[src/rtl/goertzel_tone_gen.sv]
// -----------------------------------------------------------------------------
// goertzel_tone_gen
//
// Digital-resonator tone generator. Produces a bursted sinusoid using the
// second-order recursion y[n] = COEFF*y[n-1] - y[n-2], with COEFF holding
// 2*cos(w) in a signed fixed-point format with COEFF_BITS fractional bits.
// It is the transmit-side counterpart of the Goertzel receive filter and
// shares its coefficient format, so a loopback test can use one COEFF value.
//
// Parameters
//   COEFF       signed 2*cos(w) scaled by 2^COEFF_BITS
//   COEFF_BITS  fractional bits of COEFF
//   INIT        signed seed A*sin(w); also the first emitted sample
//   SAMPLE_DIV  clock cycles per output sample (>= 3)
//   BURST_LEN   samples per burst; 0 = run until stop
//
// Ports
//   clk           clock
//   rst           asynchronous active-high reset
//   start         begin a burst (only sampled in IDLE)
//   stop          abort the burst (any state, highest priority)
//   data_o        16-bit signed sample, held between strobes
//   valid_o       one-cycle strobe per new sample
//   done_o        one-cycle pulse on the final sample of a finite burst
//   busy_o        high while the generator is not IDLE
//   sample_cnt_o  samples emitted in the current or most recent burst
//
// Build option
//   GOERTZEL_TONE_SAT_EN  when defined, the 16-bit output saturates to
//                         [-32768, 32767]; otherwise it wraps (low 16 bits).
//                         The internal 32-bit recursion never saturates.
// -----------------------------------------------------------------------------
module goertzel_tone_gen #(
   parameter int          COEFF      = 16384,
   parameter int          COEFF_BITS = 14,
   parameter int          INIT       = 1000,
   parameter int          SAMPLE_DIV = 4,
   parameter int unsigned BURST_LEN  = 8
) (
   input  logic               clk,
   input  logic               rst,
   input  logic               start,
   input  logic               stop,
   output logic signed [15:0] data_o,
   output logic               valid_o,
   output logic               done_o,
   output logic               busy_o,
   output logic [31:0]        sample_cnt_o
);

   typedef enum logic [1:0] {
      S_IDLE   = 2'd0,
      S_MULT   = 2'd1,
      S_UPDATE = 2'd2,
      S_WAIT   = 2'd3
   } state_t;

   // Coefficient widened once so the product is an exact 64-bit signed multiply.
   localparam logic signed [63:0] COEFF_EXT = 64'(COEFF);
   // WAIT lasts SAMPLE_DIV-2 cycles; the divider counts 0 .. SAMPLE_DIV-3.
   localparam logic [31:0]        DIV_LAST  = 32'(SAMPLE_DIV - 3);

   state_t             r_state;
   logic signed [31:0] r_y1;
   logic signed [31:0] r_y2;
   logic signed [31:0] r_prod;
   logic [31:0]        r_div;
   logic [31:0]        r_cnt;
   logic signed [15:0] r_data;
   logic               r_valid;
   logic               r_done;
   logic               r_busy;

   logic signed [63:0] w_y1_ext;
   logic signed [63:0] w_prod_full;
   logic signed [63:0] w_prod_shift;
   logic signed [31:0] w_new;
   logic signed [15:0] w_out16;
   logic [31:0]        w_cnt_inc;
   logic               w_last;
   logic               w_unused_hi;

   // Floor-scaled product: arithmetic shift of the full product, low 32 bits kept.
   assign w_y1_ext     = {{32{r_y1[31]}}, r_y1};
   assign w_prod_full  = w_y1_ext * COEFF_EXT;
   assign w_prod_shift = w_prod_full >>> COEFF_BITS;
   assign w_unused_hi  = &{1'b0, w_prod_shift[63:32]};

   // Recursion step, 32-bit wrapping.
   assign w_new     = r_prod - r_y2;
   assign w_cnt_inc = r_cnt + 32'd1;
   assign w_last    = (BURST_LEN != 32'd0) && (w_cnt_inc == BURST_LEN);

`ifdef GOERTZEL_TONE_SAT_EN
   always_comb begin
      w_out16 = w_new[15:0];
      if (w_new > 32'sd32767) begin
         w_out16 = 16'sh7FFF;
      end else if (w_new < -32'sd32768) begin
         w_out16 = 16'sh8000;
      end
   end
`else
   assign w_out16 = w_new[15:0];
`endif

   always_ff @(posedge clk or posedge rst) begin
      if (rst) begin
         r_state <= S_IDLE;
         r_y1    <= '0;
         r_y2    <= '0;
         r_prod  <= '0;
         r_div   <= '0;
         r_cnt   <= '0;
         r_data  <= '0;
         r_valid <= 1'b0;
         r_done  <= 1'b0;
         r_busy  <= 1'b0;
      end else begin
         r_valid <= 1'b0;
         r_done  <= 1'b0;
         case (r_state)
            S_IDLE: begin
               if (start && !stop) begin
                  // Seeding y1=0, y2=-INIT makes the first update emit INIT.
                  r_state <= S_MULT;
                  r_busy  <= 1'b1;
                  r_y1    <= '0;
                  r_y2    <= -32'(INIT);
                  r_cnt   <= '0;
                  r_div   <= '0;
               end
            end
            S_MULT: begin
               if (stop) begin
                  r_state <= S_IDLE;
                  r_busy  <= 1'b0;
               end else begin
                  r_prod  <= w_prod_shift[31:0];
                  r_state <= S_UPDATE;
               end
            end
            S_UPDATE: begin
               if (stop) begin
                  r_state <= S_IDLE;
                  r_busy  <= 1'b0;
               end else begin
                  r_y1    <= w_new;
                  r_y2    <= r_y1;
                  r_data  <= w_out16;
                  r_valid <= 1'b1;
                  r_cnt   <= w_cnt_inc;
                  r_div   <= '0;
                  if (w_last) begin
                     r_state <= S_IDLE;
                     r_busy  <= 1'b0;
                     r_done  <= 1'b1;
                  end else begin
                     r_state <= S_WAIT;
                  end
               end
            end
            S_WAIT: begin
               if (stop) begin
                  r_state <= S_IDLE;
                  r_busy  <= 1'b0;
               end else if (r_div == DIV_LAST) begin
                  r_state <= S_MULT;
               end else begin
                  r_div <= r_div + 32'd1;
               end
            end
            default: begin
               r_state <= S_IDLE;
               r_busy  <= 1'b0;
            end
         endcase
      end
   end

   assign data_o       = r_data;
   assign valid_o      = r_valid;
   assign done_o       = r_done;
   assign busy_o       = r_busy;
   assign sample_cnt_o = r_cnt;

endmodule

[config.mk]
export PLATFORM = ihp-sg13g2
export DESIGN_NAME = goertzel_tone_gen
export DESIGN_NICKNAME = d
export VERILOG_FILES = /design/src/rtl/goertzel_tone_gen.sv
export SDC_FILE = /design/constraint.sdc
export NUM_CORES = 1
export LEC_CHECK = 0
export ABC_AREA = 1
export BUFFER_PORTS_ARGS = -buffer_cell sg13g2_buf_1
export CAP_MARGIN = 0
export CELL_PAD_IN_SITES_DETAIL_PLACEMENT = 1
export CELL_PAD_IN_SITES_GLOBAL_PLACEMENT = 2
export CORE_ASPECT_RATIO = 0.5
export CORE_UTILIZATION = 39
export DETAILED_ROUTE_END_ITERATION = 6
export PLACE_DENSITY = 0.79
export SLEW_MARGIN = 25
export SYNTH_ARGS = -nofsm -noshare
export SYNTH_HDL_FRONTEND = slang
export SYNTH_SLANG_ARGS = --single-unit
[constraint.sdc]
create_clock -name clk -period 3.13 [get_ports clk]
set_input_delay 0.313 -clock clk [delete_from_list [all_inputs] [get_ports clk]]
set_output_delay 0.313 -clock clk [all_outputs]
set_load 0.01 [all_outputs]
==> results of run 1 <==
cell families (layout without fill, tap and decap cells):
kind of cell / Yosys count / count (layout)
buffers and inverters: 143 / 288
DFF: 133 / 133
AOI/OAI and AO/OA: 148 / 148
and+or+nand+nor: 319 / 319
xor gates and xnor gates: 28 / 28
metrics by stage:
stage                     instances  hold slack (ns)   util  setup TNS, ns  instance area [um2]
after floorplan                 771            0.268      -              0                11800
after global placement          857            0.278  0.418              0                12400
after detailed placement        857            0.283  0.418              0                12400
after CTS                       911            0.192  0.470              0                13900
after global routing            916            0.197  0.471        -0.0262                14000
final                           916            0.202  0.471              0                14000
registers in the layout, indices dropped and copies added (netlist names):
name          count
busy_o            1
data_o           16
done_o            1
r_div            32
r_prod           16
r_state           2
r_y1             16
r_y2             16
sample_cnt_o     32
valid_o           1
report_power, final:
| part | internal, mW | switching, mW | total, mW |
|---|---|---|---|
| logic | 0.399 | 0.725 | 1.12 |
| clock network | 1.52 | 0.639 | 2.16 |
| registers | 2.87 | 0.149 | 3.02 |
| total | 4.79 | 1.51 | 6.30 |
critical path, delay by kind of cell (launching register included):
kind | cells | cell delay [ns]
buffers and inverters | 1 | 0.12
xor gates and xnor gates | 1 | 0.11
DFF | 1 | 0.23
and+or+nand+nor | 18 | 2.29
worst min path at each step:
stage | from | to | slack [ns] | cells after the start
after floorplan | r_prod[10] | r_prod[10] | 0.27 | 2
after CTS | start | busy_o | 0.19 | 3
final | start | busy_o | 0.20 | 3
after global routing | start | busy_o | 0.20 | 3
after detailed placement | r_prod[10] | r_prod[10] | 0.28 | 2
after global placement | r_prod[12] | r_prod[12] | 0.28 | 2
what timing repair did:
| item | CTS | global route |
|---|---|---|
| endpoints found under the hold margin | 0 | 0 |
| setup buffers | 0 | 5 |
| endpoints found under the setup margin | 0 | 4 |
layout by cell type (no fill, tap or decap), types with 8 or more instances in the layout:
| cell type | netlist | final |
|---|---|---|
| nand3_1 | 31 | 31 |
| dfrbpq_1 | 133 | 133 |
| nand2_1 | 121 | 121 |
| a21oi_1 | 31 | 31 |
| buf_16 | 0 | 16 |
| buf_1 | 21 | 110 |
| o21ai_1 | 106 | 106 |
| nor2b_1 | 8 | 8 |
| nor3_2 | 9 | 9 |
| a22oi_1 | 11 | 11 |
| inv_1 | 120 | 125 |
| xnor2_1 | 22 | 22 |
| nor4_1 | 12 | 12 |
| nor2_1 | 77 | 77 |
| buf_8 | 0 | 33 |
| nor3_1 | 21 | 21 |
| nand4_1 | 13 | 13 |
| nand2b_1 | 15 | 15 |
final cells by class:
type	count	area, um2
clock buffers	49	1500
clock inverters	5	27.2
fillers	2043	15700
inverters	122	668
multi-input cells	495	4440
flip-flops and latches	133	6520
repair buffers	112	816
layer usage:
layer | share of wire | up-vias
Metal2 | 0.57 | 2494
Metal3 | 0.43 | 16
Metal4 | 0.0022 | 0
Metal1 | - | 2896
Metal5 | 0 | -
==> impl_metrics.ini, run 1 <==
[synthesis]
synth_xor_area_frac = 0.0345
ys_top_cells_by_count = dfrbpq_1 (133), nand2_1 (121), inv_1 (120)
muxShareOfSynthArea = 0
yosys_register_bits = 133
yosys.area.top_type = dfrbpq_1
ys_types = 22
synth_nets = 775
synth.most_common_cell = dfrbpq_1
synth-warning-count = 1
synth.avg_cell_area_um2 = 15.3
ys_seq_area_frac = 0.553
synth_top_area_frac = 0.553
synth_compound_area_frac = 0.116
syn_area_um2 = 11800
synth_comb_area_leader = simple AND/OR/NAND/NOR gates
synth_ff_type = dfrbpq_1
syn_inst = 771
synth_area_leaders = dfrbpq_1 (55%), o21ai_1 (8.2%), nand2_1 (7.5%)
synthSimpleGateAreaFrac = 0.227

[global_route]
grt.total_usage = 0.0720
grt_pass1_wl_um = 37700
grt_max_degree = 17
use_metal4 = 0
use_metal3 = 0.113
grt_pass1_vias = 5894
antenna_found_initial = 0
busiest_layer = Metal2
overflow = 0
metal2_usage = 0.183

[run]
max_cap_viol_count = 0

[critical_path]
cpMostUsedCell = nor3_2
critPathMaxFanout = 5
cp-endpoint = busy_o
path_cells = nand2_2, nor3_2, nand4_1, nor3_2, nand4_1, nor3_2, nand4_1, nor3_2, nand4_1, nor3_2, nand4_1, buf_2, nor3_2, nand2_1, xnor2_1, nand3_1, nand2_2, nand2_2, nand2_2, nand2_2
critPathSlowestCell = nand4_1
r2r_slack_ns = 0.25
start_kind = flip-flop
worstSetupPathType = flip-flop to flip-flop
slowest_delay_ns = 0.25
required_ns = 3.38
timing.rr.start = sample_cnt_o[1]
startpoint = sample_cnt_o[1]
crit_arrival_ns = 3.13
end_kind = flip-flop
r2r_end = busy_o
r2r_cells = 20

[detailed_routing]
wl_per_cell_um = 25.0
dr_total_vias = 5406
wl_metal4_um = 50
first_iter_violations = 204
first_pass_iters = 4
metal3WireLength_um = 9810
metal2Wirelength_um = 13100
drt-total-wl_um = 22900
drc = 0
drt-vias-per-instance = 5.90
ant_nets = 0

[floorplan]
start_util = 0.397
die_x_um = 281
core-area_um2 = 29700
pin_count = 55
chipHeight_um = 158
design.die.area_um2 = 44300
nWellTaps = 0
rows = 32

[status]
status = complete, but fails checks
violations = fanout limit

[timing]
setup_viol = 0
finalHoldViolations = 0
period_needed_ns = 2.88
clock_skew_ns = 0.00714
finalCritPeriodShare = 0.919
maxSlewViolCount = 0
drv_fanout = 1
timing.final.ws_setup_ns = 0.253
max_freq_ghz = 0.348
max-slew-margin-rel = 0.834
tightest_slew_ns = 0.417

[clock_tree]
root_buffer = buf_8
cts.hold.buffers_added = 0
clkTransAtPathRegs_ns = 0.02
cts_buffers = 49
clockBufferDepth = 3
cts.sinks = 133
clk_latency_ns = 0.37
cts_resized = 0
htreeDepth = 5
cts_tree = done

[worst_hold_path]
min_path_type = input port to flip-flop

[finish]
num_antenna_cells = 0
syn_to_final_growth_pct = 18.6
layout.nets = 917
drive_gt1_frac = 0.0731

[place]
port_buffers = 54
hpwl_um = 16800
place_ws_ns = 0.250
place_congestion = 0.447

[pwr]
ir_drop_mv = 3.94
power_density_nw_per_um2 = 451
total_power_mw = 6.30
p_leak_nw = 976
Power figures use the tool's default switching activity.
==> inputs of run 2 (changes only) <==
--- a/config.mk
+++ b/config.mk
@@ -5,15 +5,15 @@
 export SDC_FILE = /design/constraint.sdc
 export NUM_CORES = 1
 export LEC_CHECK = 0
-export ABC_AREA = 1
 export BUFFER_PORTS_ARGS = -buffer_cell sg13g2_buf_1
 export CAP_MARGIN = 0
 export CELL_PAD_IN_SITES_DETAIL_PLACEMENT = 1
 export CELL_PAD_IN_SITES_GLOBAL_PLACEMENT = 2
 export CORE_ASPECT_RATIO = 0.5
-export CORE_UTILIZATION = 39
+export CORE_MARGIN = 17
+export CORE_UTILIZATION = 41
 export DETAILED_ROUTE_END_ITERATION = 6
-export PLACE_DENSITY = 0.79
+export PLACE_DENSITY = 0.8
 export SLEW_MARGIN = 25
 export SYNTH_ARGS = -nofsm -noshare
 export SYNTH_HDL_FRONTEND = slang
==> constraint.sdc (replaced) <==
create_clock -name clk -period 2.65 [get_ports clk]
set_input_delay 0.265 -clock clk [delete_from_list [all_inputs] [get_ports clk]]
set_output_delay 0.265 -clock clk [all_outputs]
set_load 0.01 [all_outputs]
==> run 2 against run 1 <==
Net effect: the flow still finishes with violations (fanout limit); utilization increased by 1.3 points; global-route usage is 0.20 points higher; sequential cell count unchanged; first-iteration DRC count increased by 32%; cell count shrank 5.3%; synthesized cell count down 3.2%; sequential power rose by 12%; die area decreased by 0.50%; synthesized area is 5.7% higher; combinational power down 17%; largest cell class unchanged; largest power group unchanged.
==> impl_metrics.ini, run 2 <==
[place]
place_congestion = 0.440
placed_cell_area_um2 = 12800
hpwl_um = 17200
port_buffers = 54

[clock_tree]
clkTransAtPathRegs_ns = 0.03
cts_tree = done
cts.hold.buffers_added = 0
htreeDepth = 5
cts_setup_buffers = 0
cts_buffers = 49
root_buffer = buf_8
cts.sinks = 133
cts_resized = 0
clk_latency_ns = 0.37
clockBufferDepth = 3

[timing]
period_needed_ns = 2.39
max_freq_ghz = 0.418
maxSlewViolCount = 0
rsz0062_at_grt = false
tightest_slew_ns = 0.332
max-slew-margin-rel = 0.867
clock_skew_ns = 0.00501
setup_viol = 0
drv_fanout = 1
tns_ns = 0
finalCritPeriodShare = 0.902
finalHoldViolations = 0

[floorplan]
core-area_um2 = 29700
start_util = 0.419
die_x_um = 280
rows = 32
pin_count = 55
design.die.area_um2 = 44100
chipHeight_um = 157
nWellTaps = 0

[detailed_routing]
wl_per_cell_um = 27.4
wl_metal4_um = 86
metal2Wirelength_um = 13800
ant_nets = 0
first_pass_iters = 4
drt-vias-per-instance = 6.36
metal3WireLength_um = 9910
drc = 0
dr_total_vias = 5518
first_iter_violations = 270
drt-total-wl_um = 23800

[finish]
fin_util = 0.484
seq_area_um2 = 6520
drive_gt1_frac = 0.0681
syn_to_final_growth_pct = 15.4
num_antenna_cells = 0
multi_input_area_um2 = 5240
design_area_um2 = 14400
final_cell_mix = dfrbpq_1 (133), buf_1 (113), o21ai_1 (85)
layout.nets = 868
final_common_cell = dfrbpq_1
nFillCells = 1979

[synthesis]
ys_types = 36
syn_area_um2 = 12500
synth_nets = 750
ys_seq_area_frac = 0.523
ys_top_cells_by_count = dfrbpq_1 (133), o21ai_1 (85), nor2_1 (70)
yosys.area.top_type = dfrbpq_1
synth-warning-count = 1
syn_inst = 746
synth.avg_cell_area_um2 = 16.7
synth_top_area_frac = 0.523
synth.most_common_cell = dfrbpq_1
synth_area_leaders = dfrbpq_1 (52%), o21ai_1 (6.2%), nor2_1 (4.1%)
synth_ff_type = dfrbpq_1
yosys_register_bits = 133

[status]
status = complete, but fails checks
violations = fanout limit

[pwr]
p_leak_nw = 968
ir_drop_mv = 6.48
total_power_mw = 6.87
power_density_nw_per_um2 = 478

[global_route]
overflow = 0
grt.total_usage = 0.0741
grt_max_degree = 17
antenna_found_initial = 0
grt_pass1_wl_um = 39200
grt_pass1_vias = 5980

[critical_path]
end_kind = flip-flop
worstSetupPathType = flip-flop to flip-flop
critPathMaxFanout = 7
crit_arrival_ns = 2.64
start_kind = flip-flop
required_ns = 2.90

[worst_hold_path]
min_path_type = input port to flip-flop

[run]
max_cap_viol_count = 0
run 2: cell types whose count changed in the layout (fill, tap and decap cells not counted), sizes merged, moves of 10 or more:
| cell | change |
|---|---|
| inv | -73 |
| nand2 | -62 |
| a21o | +32 |
| o21ai | -21 |
| mux2 | +17 |
| and2 | +14 |
| xnor2 | +11 |
| nor3 | -10 |
run 2: final timing paths:
| check | start | cells after the start | endpoint | slack (ns) |
|---|---|---|---|---|
| max | sample_cnt_o[1] | 12 | r_state[0] | 0.26 |
| min | stop | 2 | r_state[0] | 0.08 |
| max reg2reg | sample_cnt_o[1] | 12 | r_state[0] | 0.26 |
| min reg2reg | data_o[11] | 2 | data_o[11] | 0.28 |
| max in group asynchronous | rst | 5 | r_div[8] | 1.72 |
| min in group asynchronous | rst | 2 | r_y2[15] | 0.16 |
run 2: area by class of cell:
cell class,instances,share of cell area
Inverter,49,0.0187
Clock inverter,5,0.00189
Multi-Input combinational cell,518,0.365
Sequential cell,133,0.453
Clock buffer,49,0.105
Timing Repair Buffer,113,0.0570
run 2: logic make-up (layout without fill, tap and decap cells):
| logic type | count (synthesis) | in the layout | synth area share |
|---|---|---|---|
| compound gates | 172 | 172 | 0.140 |
| simple gates | 283 | 283 | 0.203 |
| mux | 17 | 17 | 0.0248 |
| flops | 133 | 133 | 0.523 |
| buf+inv | 95 | 216 | 0.0559 |
| xor+xnor | 46 | 46 | 0.0536 |
run 2: where the power goes:
| part | internal [mW] | switching (mW) |
|---|---|---|
| registers | 3.20 | 0.184 |
| logic | 0.435 | 0.497 |
| clock network | 1.79 | 0.755 |
run 2: critical path, stage by stage, from the launching register on:
cell,delay (ns)
dfrbpq_1,0.24
and3_2,0.20
nand4_1,0.22
nor4_2,0.32
and4_1,0.29
and4_1,0.26
and2_2,0.16
nand2_2,0.09
nor3_2,0.08
o21ai_1,0.16
nor2_2,0.10
o21ai_1,0.07
nor2b_1,0.08
run 2: metrics by stage:
step	cells	setup WS [ns]	hold slack (ns)
after floorplan	746	0.537	0.272
after global placement	813	0.349	0.273
after detailed placement	813	0.291	0.282
after CTS	867	0.252	0.0611
after global routing	867	0.0419	0.0598
final	867	0.260	0.0803
run 2: metal layers:
layer / vias up / share of wire / global-route usage
Metal1: 2897 / - / -
Metal3: 23 / 0.42 / 0.113
Metal5: - / 0 / 0
Metal4: 0 / 0.0036 / 0
Metal2: 2598 / 0.58 / 0.193
==> inputs of run 3 (changes only) <==
--- a/config.mk
+++ b/config.mk
@@ -11,9 +11,9 @@
 export CELL_PAD_IN_SITES_GLOBAL_PLACEMENT = 2
 export CORE_ASPECT_RATIO = 0.5
 export CORE_MARGIN = 17
-export CORE_UTILIZATION = 41
+export CORE_UTILIZATION = 44
 export DETAILED_ROUTE_END_ITERATION = 6
-export PLACE_DENSITY = 0.8
+export PLACE_DENSITY = 0.86
 export SLEW_MARGIN = 25
 export SYNTH_ARGS = -nofsm -noshare
 export SYNTH_HDL_FRONTEND = slang
==> constraint.sdc (replaced) <==
create_clock -name clk -period 2.8 [get_ports clk]
set_input_delay 0.28 -clock clk [delete_from_list [all_inputs] [get_ports clk]]
set_output_delay 0.28 -clock clk [all_outputs]
set_load 0.01 [all_outputs]
==> run 3 against run 2 <==
Net effect: the run still ends with fanout limit unresolved; clock power shrank 5%; global-route usage grew 0.46 points; combinational power shrank 3.6%; non-clock buffer count is the same; cell count is the same; routed wire length grew 2.0%; register-to-register slack gained 0.08 ns; total power shrank 5.0%; worst hold slack gained 0.11 ns; via count grew 1.7%; critical path type unchanged; critical endpoint is now r_y1[15]; largest cell class unchanged.
==> impl_metrics.ini, run 3 (synthesis results as in run 2) <==
[finish]
syn_to_final_growth_pct = 15.5
seq_area_um2 = 6520
final_common_cell = dfrbpq_1
num_antenna_cells = 0
final_cell_mix = dfrbpq_1 (133), buf_1 (111), o21ai_1 (85)
nFillCells = 1773
multi_input_area_um2 = 5240
final_cells = 867
fin_util = 0.534
drive_gt1_frac = 0.0692
layout.nets = 868

[detailed_routing]
drc = 0
metal2Wirelength_um = 14200
dr_total_vias = 5611
first_pass_iters = 4
metal3WireLength_um = 9730
wl_metal4_um = 364
first_iter_violations = 301
ant_nets = 0
drt-total-wl_um = 24300
drt-vias-per-instance = 6.47
wl_per_cell_um = 28.0

[critical_path]
required_ns = 3.05
crit_arrival_ns = 2.71
end_kind = flip-flop
worstSetupPathType = flip-flop to flip-flop
start_kind = flip-flop
critPathMaxFanout = 5

[floorplan]
die_x_um = 272
chipHeight_um = 153
rows = 30
core-area_um2 = 26900
nWellTaps = 0
pin_count = 55
design.die.area_um2 = 41600
start_util = 0.462

[global_route]
antenna_found_initial = 0
grt_pass1_wl_um = 39800
grt.total_usage = 0.0787
grt_pass1_vias = 5960
overflow = 0
grt_max_degree = 17

[timing]
worst_hold_slack_ns = 0.192
rsz0062_at_grt = false
setup_viol = 0
clock_skew_ns = 0.00767
drv_fanout = 1
finalHoldViolations = 0
max_freq_ghz = 0.406
period_needed_ns = 2.46
tightest_slew_ns = 0.296
tns_ns = 0
max-slew-margin-rel = 0.882
maxSlewViolCount = 0
finalCritPeriodShare = 0.879

[clock_tree]
cts_tree = done
clkTransAtPathRegs_ns = 0.02
htreeDepth = 5
root_buffer = buf_8
cts.hold.buffers_added = 0
cts_setup_buffers = 0
clk_latency_ns = 0.37
cts_buffers = 49
cts_resized = 0
cts.sinks = 133
clockBufferDepth = 3

[pwr]
p_leak_nw = 791
power_density_nw_per_um2 = 454
ir_drop_mv = 5.40

[run]
max_cap_viol_count = 0

[place]
place_congestion = 0.436
hpwl_um = 17600
port_buffers = 54
placed_cells = 813

[status]
status = complete, but fails checks
violations = fanout limit

[worst_hold_path]
min_path_type = input port to flip-flop
-- run 3: changes by cell type in the layout (fill, tap and decap cells not counted) --
cell | before | now
inv_2 | 1 | 0
buf_2 | 0 | 2
inv_1 | 53 | 54
buf_1 | 113 | 111
-- run 3: cell type report --
type                    instances  share of cell area
clock inverters                 5             0.00189
inverters                      49              0.0185
multi-input cells             518               0.365
repair buffers                113              0.0573
clock buffers                  49               0.105
flip-flops and latches        133               0.453
-- run 3: layer usage --
| layer | share of wire | GRT usage | vias to the layer above |
|---|---|---|---|
| Metal1 | - | - | 2904 |
| Metal2 | 0.58 | 0.207 | 2638 |
| Metal3 | 0.40 | 0.116 | 69 |
| Metal4 | 0.015 | 0.000514 | 0 |
| Metal5 | 0 | 0 | - |
-- run 3: final timing paths --
check | from | end | slack, ns | cells past startpoint
worst max-delay path | r_y2[0] | r_y1[15] | 0.34 | 12
worst max register to register | r_y2[0] | r_y1[15] | 0.34 | 12
worst min-delay path | start | r_state[0] | 0.19 | 4
max in group asynchronous | rst | r_prod[2] | 1.72 | 5
min in group asynchronous | rst | sample_cnt_o[29] | 0.30 | 2
worst min register to register | data_o[13] | data_o[13] | 0.28 | 2
-- run 3: power by group --
part	switching, mW	internal (mW)	total [mW]
clock	0.721	1.70	2.42
sequential	0.177	3.03	3.21
combinational	0.486	0.412	0.898
total	1.38	5.14	6.52
-- run 3: per-stage QoR --
step,worst slack [ns],area [um2],power (mW)
4_1_cts,0.338,14400,6.56
6_report,0.339,14400,6.52
2_1_floorplan,0.0397,12500,3.89
3_5_place_dp,0.447,12800,4.13
3_3_place_gp,0.537,12800,4.09
5_1_grt,0.134,14400,6.80
-- run 3: critical path: stages, from the launching register on --
cell and delay [ns]:
dfrbpq_1 0.21, nor2b_1 0.19, a21oi_1 0.14, a221oi_1 0.17, nor2_1 0.11, a221oi_1 0.22, nor3_1 0.12, nor4_1 0.21
a22oi_1 0.19, nor4_1 0.22, or4_1 0.19, mux2_1 0.19, or4_1 0.20
